`src/rtl/vlc_len_pkg.sv`:
```
// Shared types and length tables for the VLC code-length lookup path.
// lookup_len returns {illegal, len}; an illegal lookup always reports length 0.
package vlc_len_pkg;

    typedef enum logic [1:0] {
        ST_IDLE = 2'd0,
        ST_RUN  = 2'd1,
        ST_DONE = 2'd2
    } state_t;

    typedef struct packed {
        logic       illegal;
        logic [3:0] len;
    } lut_res_t;

    localparam logic [1:0] TBL_VLC0 = 2'd0;
    localparam logic [1:0] TBL_VLC1 = 2'd1;

    // Entry 15 sits leftmost; T1 entry 15 is never read because that index is illegal.
    localparam logic [15:0][3:0] T0_LEN = {
        4'd9, 4'd9, 4'd9, 4'd8, 4'd8, 4'd7, 4'd7, 4'd6,
        4'd6, 4'd5, 4'd5, 4'd4, 4'd4, 4'd3, 4'd3, 4'd1
    };
    localparam logic [15:0][3:0] T1_LEN = {
        4'd0, 4'd6, 4'd6, 4'd6, 4'd6, 4'd5, 4'd5, 4'd4,
        4'd4, 4'd4, 4'd4, 4'd3, 4'd3, 4'd3, 4'd3, 4'd3
    };

    function automatic lut_res_t lookup_len(input logic [1:0] tbl, input logic [3:0] idx);
        lut_res_t res;
        res = '{illegal: 1'b1, len: 4'd0};
        unique case (tbl)
            TBL_VLC0: res = '{illegal: 1'b0, len: T0_LEN[idx]};
            TBL_VLC1: begin
                if (idx == 4'd15) res = '{illegal: 1'b1, len: 4'd0};
                else              res = '{illegal: 1'b0, len: T1_LEN[idx]};
            end
            default:  res = '{illegal: 1'b1, len: 4'd0};
        endcase
        return res;
    endfunction

endpackage

```
`src/rtl/vlc_len_lut.sv`:
```
// Combinational code-length lookup; shared with the single-symbol path.
// Indices wider than the 16 defined entries are illegal when any upper bit is set.
module vlc_len_lut
    import vlc_len_pkg::*;
#(
    parameter int IDX_W = 4,
    parameter int LEN_W = 4
) (
    input  logic [1:0]       i_tbl_sel,
    input  logic [IDX_W-1:0] i_sym_idx,
    output logic [LEN_W-1:0] o_sym_len,
    output logic             o_illegal
);

    logic [3:0] w_idx4;
    logic       w_hi_bad;
    lut_res_t   w_res;

    generate
        if (IDX_W > 4) begin : g_wide_idx
            assign w_idx4   = i_sym_idx[3:0];
            assign w_hi_bad = |i_sym_idx[IDX_W-1:4];
        end else begin : g_narrow_idx
            assign w_idx4   = 4'(i_sym_idx);
            assign w_hi_bad = 1'b0;
        end
    endgenerate

    assign w_res     = lookup_len(i_tbl_sel, w_idx4);
    assign o_illegal = w_res.illegal | w_hi_bad;
    assign o_sym_len = w_hi_bad ? '0 : LEN_W'(w_res.len);

endmodule

```
`src/rtl/vlc_len_accum.sv`:
```
// Burst VLC length decoder: per-symbol lengths with one cycle of latency,
// a saturating burst total and a sticky per-burst error.
module vlc_len_accum
    import vlc_len_pkg::*;
#(
    parameter int IDX_W    = 4,
    parameter int LEN_W    = 4,
    parameter int MAX_SYMS = 16,
    parameter int CNT_W    = $clog2(MAX_SYMS + 1),
    parameter int SUM_W    = 10
) (
    input  logic             clk,
    input  logic             rst_n,
    input  logic             start,
    input  logic [1:0]       tbl_sel,
    input  logic [CNT_W-1:0] num_syms,
    input  logic             sym_valid,
    output logic             sym_ready,
    input  logic [IDX_W-1:0] sym_idx,
    output logic             len_valid,
    output logic [LEN_W-1:0] sym_len,
    output logic             busy,
    output logic             done,
    output logic [SUM_W-1:0] total_len,
    output logic             err
);

    state_t           r_state;
    state_t           w_state_next;
    logic [1:0]       r_tbl;
    logic [CNT_W-1:0] r_remaining;
    logic [SUM_W-1:0] r_total;
    logic             r_err;
    logic             r_len_valid;
    logic [LEN_W-1:0] r_sym_len;
    logic             r_busy;
    logic             r_done;

    logic             w_hs;
    logic             w_accept_start;
    logic [CNT_W-1:0] w_num_clamped;
    logic [LEN_W-1:0] w_lut_len;
    logic             w_lut_illegal;
    logic [SUM_W:0]   w_sum_ext;
    logic             w_sat;

    assign sym_ready      = (r_state == ST_RUN);
    assign w_hs           = sym_valid & sym_ready;
    assign w_accept_start = start & (r_state == ST_IDLE);
    assign w_num_clamped  = (num_syms > CNT_W'(MAX_SYMS)) ? CNT_W'(MAX_SYMS) : num_syms;

    vlc_len_lut #(
        .IDX_W (IDX_W),
        .LEN_W (LEN_W)
    ) u_lut (
        .i_tbl_sel (r_tbl),
        .i_sym_idx (sym_idx),
        .o_sym_len (w_lut_len),
        .o_illegal (w_lut_illegal)
    );

    // Extra carry bit detects overflow of the running total.
    assign w_sum_ext = {1'b0, r_total} + (SUM_W + 1)'(w_lut_len);
    assign w_sat     = w_sum_ext[SUM_W];

    always_ff @(posedge clk or negedge rst_n) begin
        if (!rst_n) r_state <= ST_IDLE;
        else        r_state <= w_state_next;
    end

    always_comb begin
        w_state_next = r_state;
        unique case (r_state)
            ST_IDLE: begin
                if (start) w_state_next = (w_num_clamped == '0) ? ST_DONE : ST_RUN;
            end
            ST_RUN: begin
                if (w_hs && (r_remaining == CNT_W'(1))) w_state_next = ST_DONE;
            end
            ST_DONE: w_state_next = ST_IDLE;
            default: w_state_next = ST_IDLE;
        endcase
    end

    always_ff @(posedge clk or negedge rst_n) begin
        if (!rst_n) begin
            r_tbl       <= TBL_VLC0;
            r_remaining <= '0;
            r_total     <= '0;
            r_err       <= 1'b0;
            r_len_valid <= 1'b0;
            r_sym_len   <= '0;
            r_busy      <= 1'b0;
            r_done      <= 1'b0;
        end else begin
            r_len_valid <= w_hs;
            r_done      <= (w_state_next == ST_DONE);
            r_busy      <= (w_state_next != ST_IDLE);
            if (w_accept_start) begin
                r_tbl       <= tbl_sel;
                r_remaining <= w_num_clamped;
                r_total     <= '0;
                r_err       <= (tbl_sel > TBL_VLC1);
            end
            if (w_hs) begin
                r_sym_len   <= w_lut_len;
                r_remaining <= r_remaining - CNT_W'(1);
                r_total     <= w_sat ? {SUM_W{1'b1}} : w_sum_ext[SUM_W-1:0];
                if (w_lut_illegal || w_sat) r_err <= 1'b1;
            end
        end
    end

    assign len_valid = r_len_valid;
    assign sym_len   = r_sym_len;
    assign busy      = r_busy;
    assign done      = r_done;
    assign total_len = r_total;
    assign err       = r_err;

endmodule

```
`config.mk`:
```
export PLATFORM = asap7
export DESIGN_NAME = vlc_len_accum
export DESIGN_NICKNAME = d
export VERILOG_FILES = /design/src/rtl/vlc_len_pkg.sv /design/src/rtl/vlc_len_lut.sv /design/src/rtl/vlc_len_accum.sv
export SDC_FILE = /design/constraint.sdc
export NUM_CORES = 1
export LEC_CHECK = 0
export ABC_AREA = 1
export ABC_CLOCK_PERIOD_IN_PS = 673
export BUFFER_PORTS_ARGS = -buffer_cell BUFx2_ASAP7_75t_R
export CORE_MARGIN = 2
export CORE_UTILIZATION = 50
export CORNER = WC
export DETAILED_ROUTE_END_ITERATION = 12
export PLACE_DENSITY = 0.79
export SYNTH_ARGS = -nofsm -noshare
export SYNTH_HDL_FRONTEND = slang
export SYNTH_SLANG_ARGS = --single-unit
```
`constraint.sdc`:
```
# times in ps, capacitances in fF
create_clock -name clk -period 673 [get_ports clk]
set_input_delay 100.95 -clock clk [delete_from_list [all_inputs] [get_ports clk]]
set_output_delay 100.95 -clock clk [all_outputs]
set_load 1 [all_outputs]
```
==> impl_results.md, run 1 <==
- Final wirelength: 509 um
- Worst EP required: 732 ps
- Total number of vias: 2,009
- GR Util M3: 9.86%
- Share of layout cells above drive strength 1: 21.6%
- CTS tree: done
- Worst-Margin Slew: 172 ps
- Post-CTS Hold Buffers: 0
- Endpoints failing hold: 0
- Post-synthesis cell count: 221
- Post-DP HPWL: 424 um
- Total Routing Usage GR: 4.82%
- WL M3: 253 um
- Most frequent cells in the layout: 44 x INVx1, 38 x BUFx2, 26 x OAI21x1, 26 x DFFASRHQNx1, 26 x TIEHIx1
- Max-slew violations: 0
- Worst-path clk slew: 72 ps
- Cell leakage power: 298 nW
- Max cap viols: 0
- Startpoint types: flip-flop
- Final ANT Viol Nets: 0
- First-pass GRT wire length: 849 um
- I/O pin cnt: 34
- Period utilization: 88.4%
- Worst hold path class: input pin to asynchronous set/reset pin
- Finished Core Util: 60.6%
- Critical Path, Cell by Cell: NAND2x1 > INVx1 > OA21x2 > AOI21x1 > NOR2x1 > FAx1 > INVx1 > NAND3x1 > AOI21x1 > NAND2x1 > INVx1 > OAI21x1
- Status: completed
- FP Rows: 27
- Layout fillers: 298
- Vias/cell: 6.05
- Clk Latency, worst-skew pair: 77 ps
- Largest net degree at the start of global routing: 27
- Port Buf Inserts: 33
- M2 wire length: 191 um
- GR Util M4: 1.25%
- Total die area: 131 um2
- Top FF cell, synth: DFFASRHQNx1
- Most Frequent Cell on Critical Path: INVx1
- Critical Path Source: r_tbl[0]
- M4 wire length: 43 um
- Number of global-route vias before repair: 1,803
- Max_slew headroom: 46.2%
- Gr busiest metal: M2
- Sequential cell area: 9.86 um2
- Total negative slack: 0 ps
- H-tree Lvls: 1
- Min Clock Period, post-route: 595 ps
- Max incr delay on CP: 127 ps
- Peak supply drop: 1570 uV
- Setup repair bufs after CTS: 0
- Netlist cell types: 29
- M2 GRT Util: 10.5%
- Reg2reg path depth: 12
- Clock sink count: 26
- Most common library cell in the layout ignoring fill and taps: INVx1
- CTS buffer count: 3
- Total congestion overflow: 0
- Asr flop ratio synth: 100%
- Multi-input gate area: 15.1 um2
- Clk buf depth: 2
- Achievable Freq: 1680 MHz
- CP max FO: 4
- Synth-to-Final Area Change: 17.7%
- Post-DR wirelength/cell: 1.53 um
- Iter 0 DRT Violations: 45
- Seq/Total Area, Yosys: 35.5%
- Critical path class: flip-flop to flip-flop
- Clk root buf: BUFx2
- Die X: 11.5 um
- Crit path depth: 12
- TritonRoute pass-1 iters: 3
- Final Setup Violations: 0
- Worst r2r src: r_tbl[0]
- Seq cells post-synth: 26
- RR Endpoint: total_len[8]
- P per Cell Area: 5860 mW/mm2
- CP endpoint: total_len[8]
- ANT cells: 0
- Placer Congestion: 0.556
- Worst path bufs/invs: 3
- Initial core utilization: 51.5%
- RSZ-0062 raised after global routing: no
- Nets: 295
- Worst path arrival time: 654 ps
- Worst reg-to-reg setup slack: 78 ps
- Critical Path End Type: flip-flop
- Die Y: 11.5 um
- Setup Skew: 8.54 ps
- Crit-path leading delay family: simple AND/OR/NAND/NOR gates
- CP max stage cell: DFFASRHQNx1
- Post_cts resized: 0
- Syn Area/Cell: 0.126 um2
- Core Area: 53.9 um2
- Post-route DRC: 0
- Synth Cell Area: 27.8 um2
- Synth warnings: 1
[cell usage after synthesis (3+ instances only)]
cell         number  share of area (%)
AND2x2            6                1.9
AND3x1            3               0.95
AO21x1           12                3.8
AO32x1            3                1.3
AOI21x1          19                8.0
BUFx2             5                1.3
DFFASRHQNx1      26                 36
INVx1            44                6.9
NAND2x1          25                7.9
NAND3x1           4                2.3
NOR2x1           18                5.7
NOR3x1            4                2.3
OAI21x1          26                 11
XOR2x2            7                4.0
[cell type report]
cell class                      instances  area share (%)
Clock inverter                          1           0.223
Tie cell                               26            3.48
Inverter                               47            6.47
Multi-Input combinational cell        140            46.4
Sequential cell                        26            30.2
Clock buffer                            3           0.669
Tap cell                               54            4.82
Timing Repair Buffer                   35            7.81
[worst min path at each step]
stage,endpoint,cells past startpoint
final,total_len[9],1
after global routing,r_tbl[0],2
after CTS,r_tbl[0],2
after detailed placement,sym_len[0],2
after global placement,total_len[2],1
after floorplan,busy,0
[power by group]
part | switching (W) | total (W) | internal (W)
Clock | 0.0000112 | 0.0000154 | 0.00000418
Sequential | 0.0000110 | 0.0000616 | 0.0000505
Combinational | 0.0000635 | 0.000114 | 0.0000506
Total | 0.0000857 | 0.000191 | 0.000105
[layer usage]
metal,share of wire (%),vias up
M5,4.1,0
M2,38,1082
M6,0,0
M1,-,790
M7,0,-
M4,8.4,24
M3,50,113
[state kept, by name (all words and copies together), names as in the netlist]
signal       cells
sym_len          4
err              1
r_remaining      5
total_len       10
r_tbl            2
len_valid        1
busy             1
done             1
r_state          1
[logic make-up after synthesis]
group	Yosys count	synth area share, %
adder cells (fa/ha/maj)	1	0.735
XOR/XNOR	7	4.04
buffers and inverters	54	9.77
other	1	0.158
AO/OA/AOI/OAI	65	26.3
AND/OR/NAND/NOR	67	23.5
flip-flops	26	35.5
[per-stage QoR]
| step | instance area (um2) | setup slack, ps | cells | power (W) | hold slack, ps |
|---|---|---|---|---|---|
| final | 32.7 | 77.8 | 332 | 0.000191 | 39.2 |
| after floorplan | 28.9 | 81.4 | 246 | 0.000158 | 72.7 |
| after CTS | 32.7 | 75.6 | 332 | 0.000193 | 38.2 |
| after global routing | 32.7 | 49.8 | 332 | 0.000201 | 32.6 |
| after global placement | 32.4 | 78.0 | 328 | 0.000177 | 102 |
| after detailed placement | 32.4 | 70.1 | 328 | 0.000178 | 103 |
(Power assumes the default switching activity.)
==> run 2, diff against run 1 <==
- CORE_UTILIZATION: 50 -> 40
- MAX_ROUTING_LAYER: not set -> M5
- PLACE_DENSITY: 0.79 -> 0.67
==> impl_results.md, run 2 (synthesized netlist as in run 1, its figures left out) <==
- Critical Path End Type: flip-flop
- M4 wire length: 42 um
- Combinational fraction of design power: 59.8%
- Setup repair bufs after CTS: 0
- Sequential cell area: 9.86 um2
- Multi-input gate area: 15.1 um2
- Max-slew violations: 0
- Worst reg-to-reg setup slack: 68 ps
- ANT cells: 0
- Max layer used: M5
- Post_cts resized: 0
- Layout fillers: 363
- Post-DP HPWL: 438 um
- FP Rows: 30
- Total number of vias: 1,923
- Switching Share: 44.6%
- Startpoint types: flip-flop
- Reg2reg path depth: 12
- Vias/cell: 5.69
- Max cap viols: 0
- Endpoints failing hold: 0
- First-pass GRT wire length: 870 um
- Status: completed
- Clk buf depth: 2
- I/O pin cnt: 34
- P per Cell Area: 5800 mW/mm2
- Max_slew headroom: 45.8%
- Peak supply drop: 1430 uV
- RSZ-0062 raised after global routing: no
- Seq pwr share: 32.1%
- Final ANT Viol Nets: 0
- Initial core utilization: 41.5%
- Final wirelength: 515 um
- Worst r2r src: r_tbl[0]
- Clk Latency, worst-skew pair: 77 ps
- Total die area: 152 um2
- Placer Congestion: 0.599
- Worst EP required: 725 ps
- Final WS setup: 68.1 ps
- Share of layout cells above drive strength 1: 21.6%
- Period utilization: 89.9%
- Max FFs per register: 10
- CTS buffer count: 3
- Nets: 295
- Worst hold path class: input pin to asynchronous set/reset pin
- Cell leakage power: 298 nW
- TritonRoute pass-1 iters: 3
- Worst-path clk slew: 70 ps
- Total congestion overflow: 0
- Cell-internal power: 0.000105 W
- Most frequent cells in the layout: 44 x INVx1, 38 x BUFx2, 26 x OAI21x1, 26 x DFFASRHQNx1, 26 x TIEHIx1
- Synth-to-Final Area Change: 18.3%
- H-tree Lvls: 1
- Die Y: 12.3 um
- Most common library cell in the layout ignoring fill and taps: INVx1
- Clk root buf: BUFx2
- M2 wire length: 195 um
- Port Buf Inserts: 33
- Achievable Freq: 1650 MHz
- Total negative slack: 0 ps
- Iter 0 DRT Violations: 19
- Clk network pwr share: 8.1%
- Worst-Margin Slew: 173 ps
- Total Routing Usage GR: 5.64%
- Sw Pwr: 0.0000851 W
- CP max FO: 4
- Post-CTS Hold Buffers: 0
- Setup Skew: 8.52 ps
- Post-Place Setup Slack: 60.4 ps
- Final Setup Violations: 0
- Clock sink count: 26
- WL M3: 243 um
- Die X: 12.3 um
- Largest net degree at the start of global routing: 27
- CTS tree: done
- Number of global-route vias before repair: 1,971
- Min Clock Period, post-route: 605 ps
- Worst path arrival time: 657 ps
- Core Area: 66.9 um2
- RR Endpoint: total_len[8]
- Post-route DRC: 0
- Post-DR wirelength/cell: 1.52 um
- Critical path class: flip-flop to flip-flop
run 2: cell counts in the layout (fill, tap and decap cells not counted):
No cell type changed its count.
run 2: worst max path at each step:
stage                           from            to  slack, ps  depth (start not counted)
after floorplan             r_tbl[0]  total_len[8]         81                         12
after global placement    sym_idx[2]  total_len[5]         74                         12
after detailed placement  sym_idx[2]           err         60                         12
after CTS                   r_tbl[0]  total_len[8]         65                         12
after global routing        r_tbl[0]  total_len[8]         40                         12
final                       r_tbl[0]  total_len[8]         68                         12
run 2: power groups by stage:
| stage | sequential [W] | clock (W) | combinational [W] |
|---|---|---|---|
| after floorplan | 0.0000612 | 0 | 0.0000973 |
| after global placement | 0.0000625 | 0 | 0.000115 |
| after detailed placement | 0.0000625 | 0 | 0.000115 |
| after CTS | 0.0000615 | 0.0000159 | 0.000115 |
| after global routing | 0.0000624 | 0.0000168 | 0.000122 |
| final | 0.0000612 | 0.0000154 | 0.000114 |
run 2: through the flow:
stage | cell area [um2] | hold slack (ps) | cells | util (%) | total power (W)
after floorplan | 28.9 | 72.7 | 246 | - | 0.000158
after CTS | 32.8 | 38.3 | 338 | 49.1 | 0.000193
after global routing | 32.8 | 35.9 | 338 | 49.1 | 0.000201
after global placement | 32.6 | 103 | 334 | 48.6 | 0.000177
final | 32.8 | 39.8 | 338 | 49.1 | 0.000191
after detailed placement | 32.6 | 103 | 334 | 48.6 | 0.000178
run 2: routing by layer:
| metal | GRT usage, % | up-vias |
|---|---|---|
| M7 | - | - |
| M6 | - | 0 |
| M5 | 1.70 | 0 |
| M4 | 1.45 | 25 |
| M3 | 8.72 | 83 |
| M2 | 9.22 | 1025 |
| M1 | - | 790 |
run 2: worst max-delay path, cell delays in order (launching register included):
cell	delay (ps)
DFFASRHQNx1	128
NAND2x1	52
INVx1	42
OA21x2	37
AOI21x1	33
NOR2x1	42
FAx1	49
INVx1	45
NAND3x1	49
AOI21x1	33
NAND2x1	31
INVx1	20
OAI21x1	19
run 2: layout make-up:
type                    count  area share [%]
tie cells                  26            3.46
flip-flops and latches     26            30.0
inverters                  47            6.44
clock inverters             1           0.222
clock buffers               3           0.666
well taps                  60            5.33
repair buffers             35            7.77
multi-input cells         140            46.1
==> run 3, diff against run 2 <==
- CTS_BUF_LIST: not set -> BUFx16f_ASAP7_75t_R
==> impl_results.md, run 3 (synthesized netlist as in run 1, its figures left out) <==
- Status: completed
- Iter 0 DRT Violations: 26
- Total negative slack: 0 ps
- TritonRoute pass-1 iters: 3
- H-tree Lvls: 1
- Max_slew headroom: 45.6%
- WL M3: 245 um
- Worst r2r src: r_tbl[0]
- Cell leakage power: 316 nW
- Max-slew violations: 0
- Post-DR wirelength/cell: 1.54 um
- Setup repair bufs after CTS: 0
- Max FFs per register: 10
- Worst-path clk slew: 17 ps
- Worst reg-to-reg setup slack: 77 ps
- Setup Skew: 2.63 ps
- Endpoints failing hold: 0
- Worst path bufs/invs: 3
- Layout fillers: 361
- Port Buf Inserts: 33
- Total die area: 152 um2
- Share of layout cells above drive strength 1: 21.6%
- Period utilization: 88.5%
- CP max stage cell: DFFASRHQNx1
- Crit path depth: 12
- Final non-filler cell total: 338
- CP max FO: 4
- Most frequent cells in the layout: 44 x INVx1, 35 x BUFx2, 26 x OAI21x1, 26 x DFFASRHQNx1, 26 x TIEHIx1
- Core Area: 66.9 um2
- Inst Count DP: 334
- Max cap viols: 0
- Placer Congestion: 0.599
- Post-CTS Hold Buffers: 0
- Number of global-route vias before repair: 1,981
- Worst path arrival time: 616 ps
- Min Clock Period, post-route: 596 ps
- Clk buf depth: 2
- Total congestion overflow: 0
- Clk root buf: BUFx16f
- Max layer used: M5
- Startpoint types: flip-flop
- Max incr delay on CP: 111 ps
- Final ANT Viol Nets: 0
- FP Rows: 30
- Nets: 295
- I/O pin cnt: 34
- Most common library cell in the layout ignoring fill and taps: INVx1
- Clock sink count: 26
- RR Endpoint: total_len[8]
- Achievable Freq: 1680 MHz
- P per Cell Area: 6370 mW/mm2
- Most Frequent Cell on Critical Path: INVx1
- Worst hold path class: input pin to asynchronous set/reset pin
- Initial core utilization: 41.5%
- Critical path class: flip-flop to flip-flop
- Die X: 12.3 um
- Reg2reg path depth: 12
- Vias/cell: 5.72
- Clk Latency, worst-skew pair: 53 ps
- RSZ-0062 raised after global routing: no
- Final wirelength: 522 um
- Power Total: 0.000214 W
- CTS tree: done
- Worst EP required: 694 ps
- CTS buffer count: 3
- Die Y: 12.3 um
- Post-route DRC: 0
- Peak supply drop: 2030 uV
- Post-DP HPWL: 438 um
- Total number of vias: 1,934
- Critical Path, Cell by Cell: NAND2x1 > INVx1 > OA21x2 > AOI21x1 > NOR2x1 > FAx1 > INVx1 > NAND3x1 > AOI21x1 > NAND2x1 > INVx1 > OAI21x1
- M2 wire length: 197 um
- Final Setup Violations: 0
- Synth-to-Final Area Change: 21.0%
- ANT cells: 0
- Total Routing Usage GR: 5.77%
- Post_cts resized: 0
- Fin Hold WS: 80.1 ps
- Largest net degree at the start of global routing: 27
- Crit-path leading delay family: simple AND/OR/NAND/NOR gates
- Worst-Margin Slew: 174 ps
- Critical Path End Type: flip-flop
- M4 wire length: 43 um
- First-pass GRT wire length: 879 um
run 3: changes by cell type in the layout (fill, tap and decap cells not counted):
cell	delta
BUFx16f	+3
BUFx2	-3
run 3: metrics by stage:
| stage | setup slack [ps] | utilization (%) | cell area, um2 |
|---|---|---|---|
| floorplan | 81.4 | - | 28.9 |
| global placement | 73.9 | 48.6 | 32.6 |
| detailed placement | 60.4 | 48.6 | 32.6 |
| CTS | 75.1 | 50.2 | 33.6 |
| global route | 47.4 | 50.2 | 33.6 |
| finish | 77.4 | 50.2 | 33.6 |
run 3: per-layer routing:
layer	global-route usage [%]	up-vias
M2	9.34	1034
M1	-	790
M3	8.76	82
M4	1.68	28
M6	-	0
M7	-	-
M5	1.86	0
run 3: worst max path at each step:
| stage | from | to | slack (ps) |
|---|---|---|---|
| floorplan | r_tbl[0] | total_len[8] | 81 |
| global placement | sym_idx[2] | total_len[5] | 74 |
| detailed placement | sym_idx[2] | err | 60 |
| CTS | r_tbl[0] | total_len[8] | 75 |
| global route | r_tbl[0] | total_len[8] | 47 |
| finish | r_tbl[0] | total_len[8] | 77 |
run 3: layout make-up:
| type | instances | area, um2 | area share (%) |
|---|---|---|---|
| Multi-Input combinational cell | 140 | 15.1 | 45.1 |
| Inverter | 47 | 2.11 | 6.29 |
| Clock inverter | 1 | 0.0729 | 0.217 |
| Clock buffer | 3 | 0.962 | 2.86 |
| Timing Repair Buffer | 35 | 2.55 | 7.60 |
| Tap cell | 60 | 1.75 | 5.21 |
| Tie cell | 26 | 1.14 | 3.39 |
| Sequential cell | 26 | 9.86 | 29.3 |
run 3: power by group:
group	switching [W]	internal, W
Clock	0.0000135	0.0000247
Sequential	0.0000107	0.0000510
Combinational	0.0000633	0.0000506
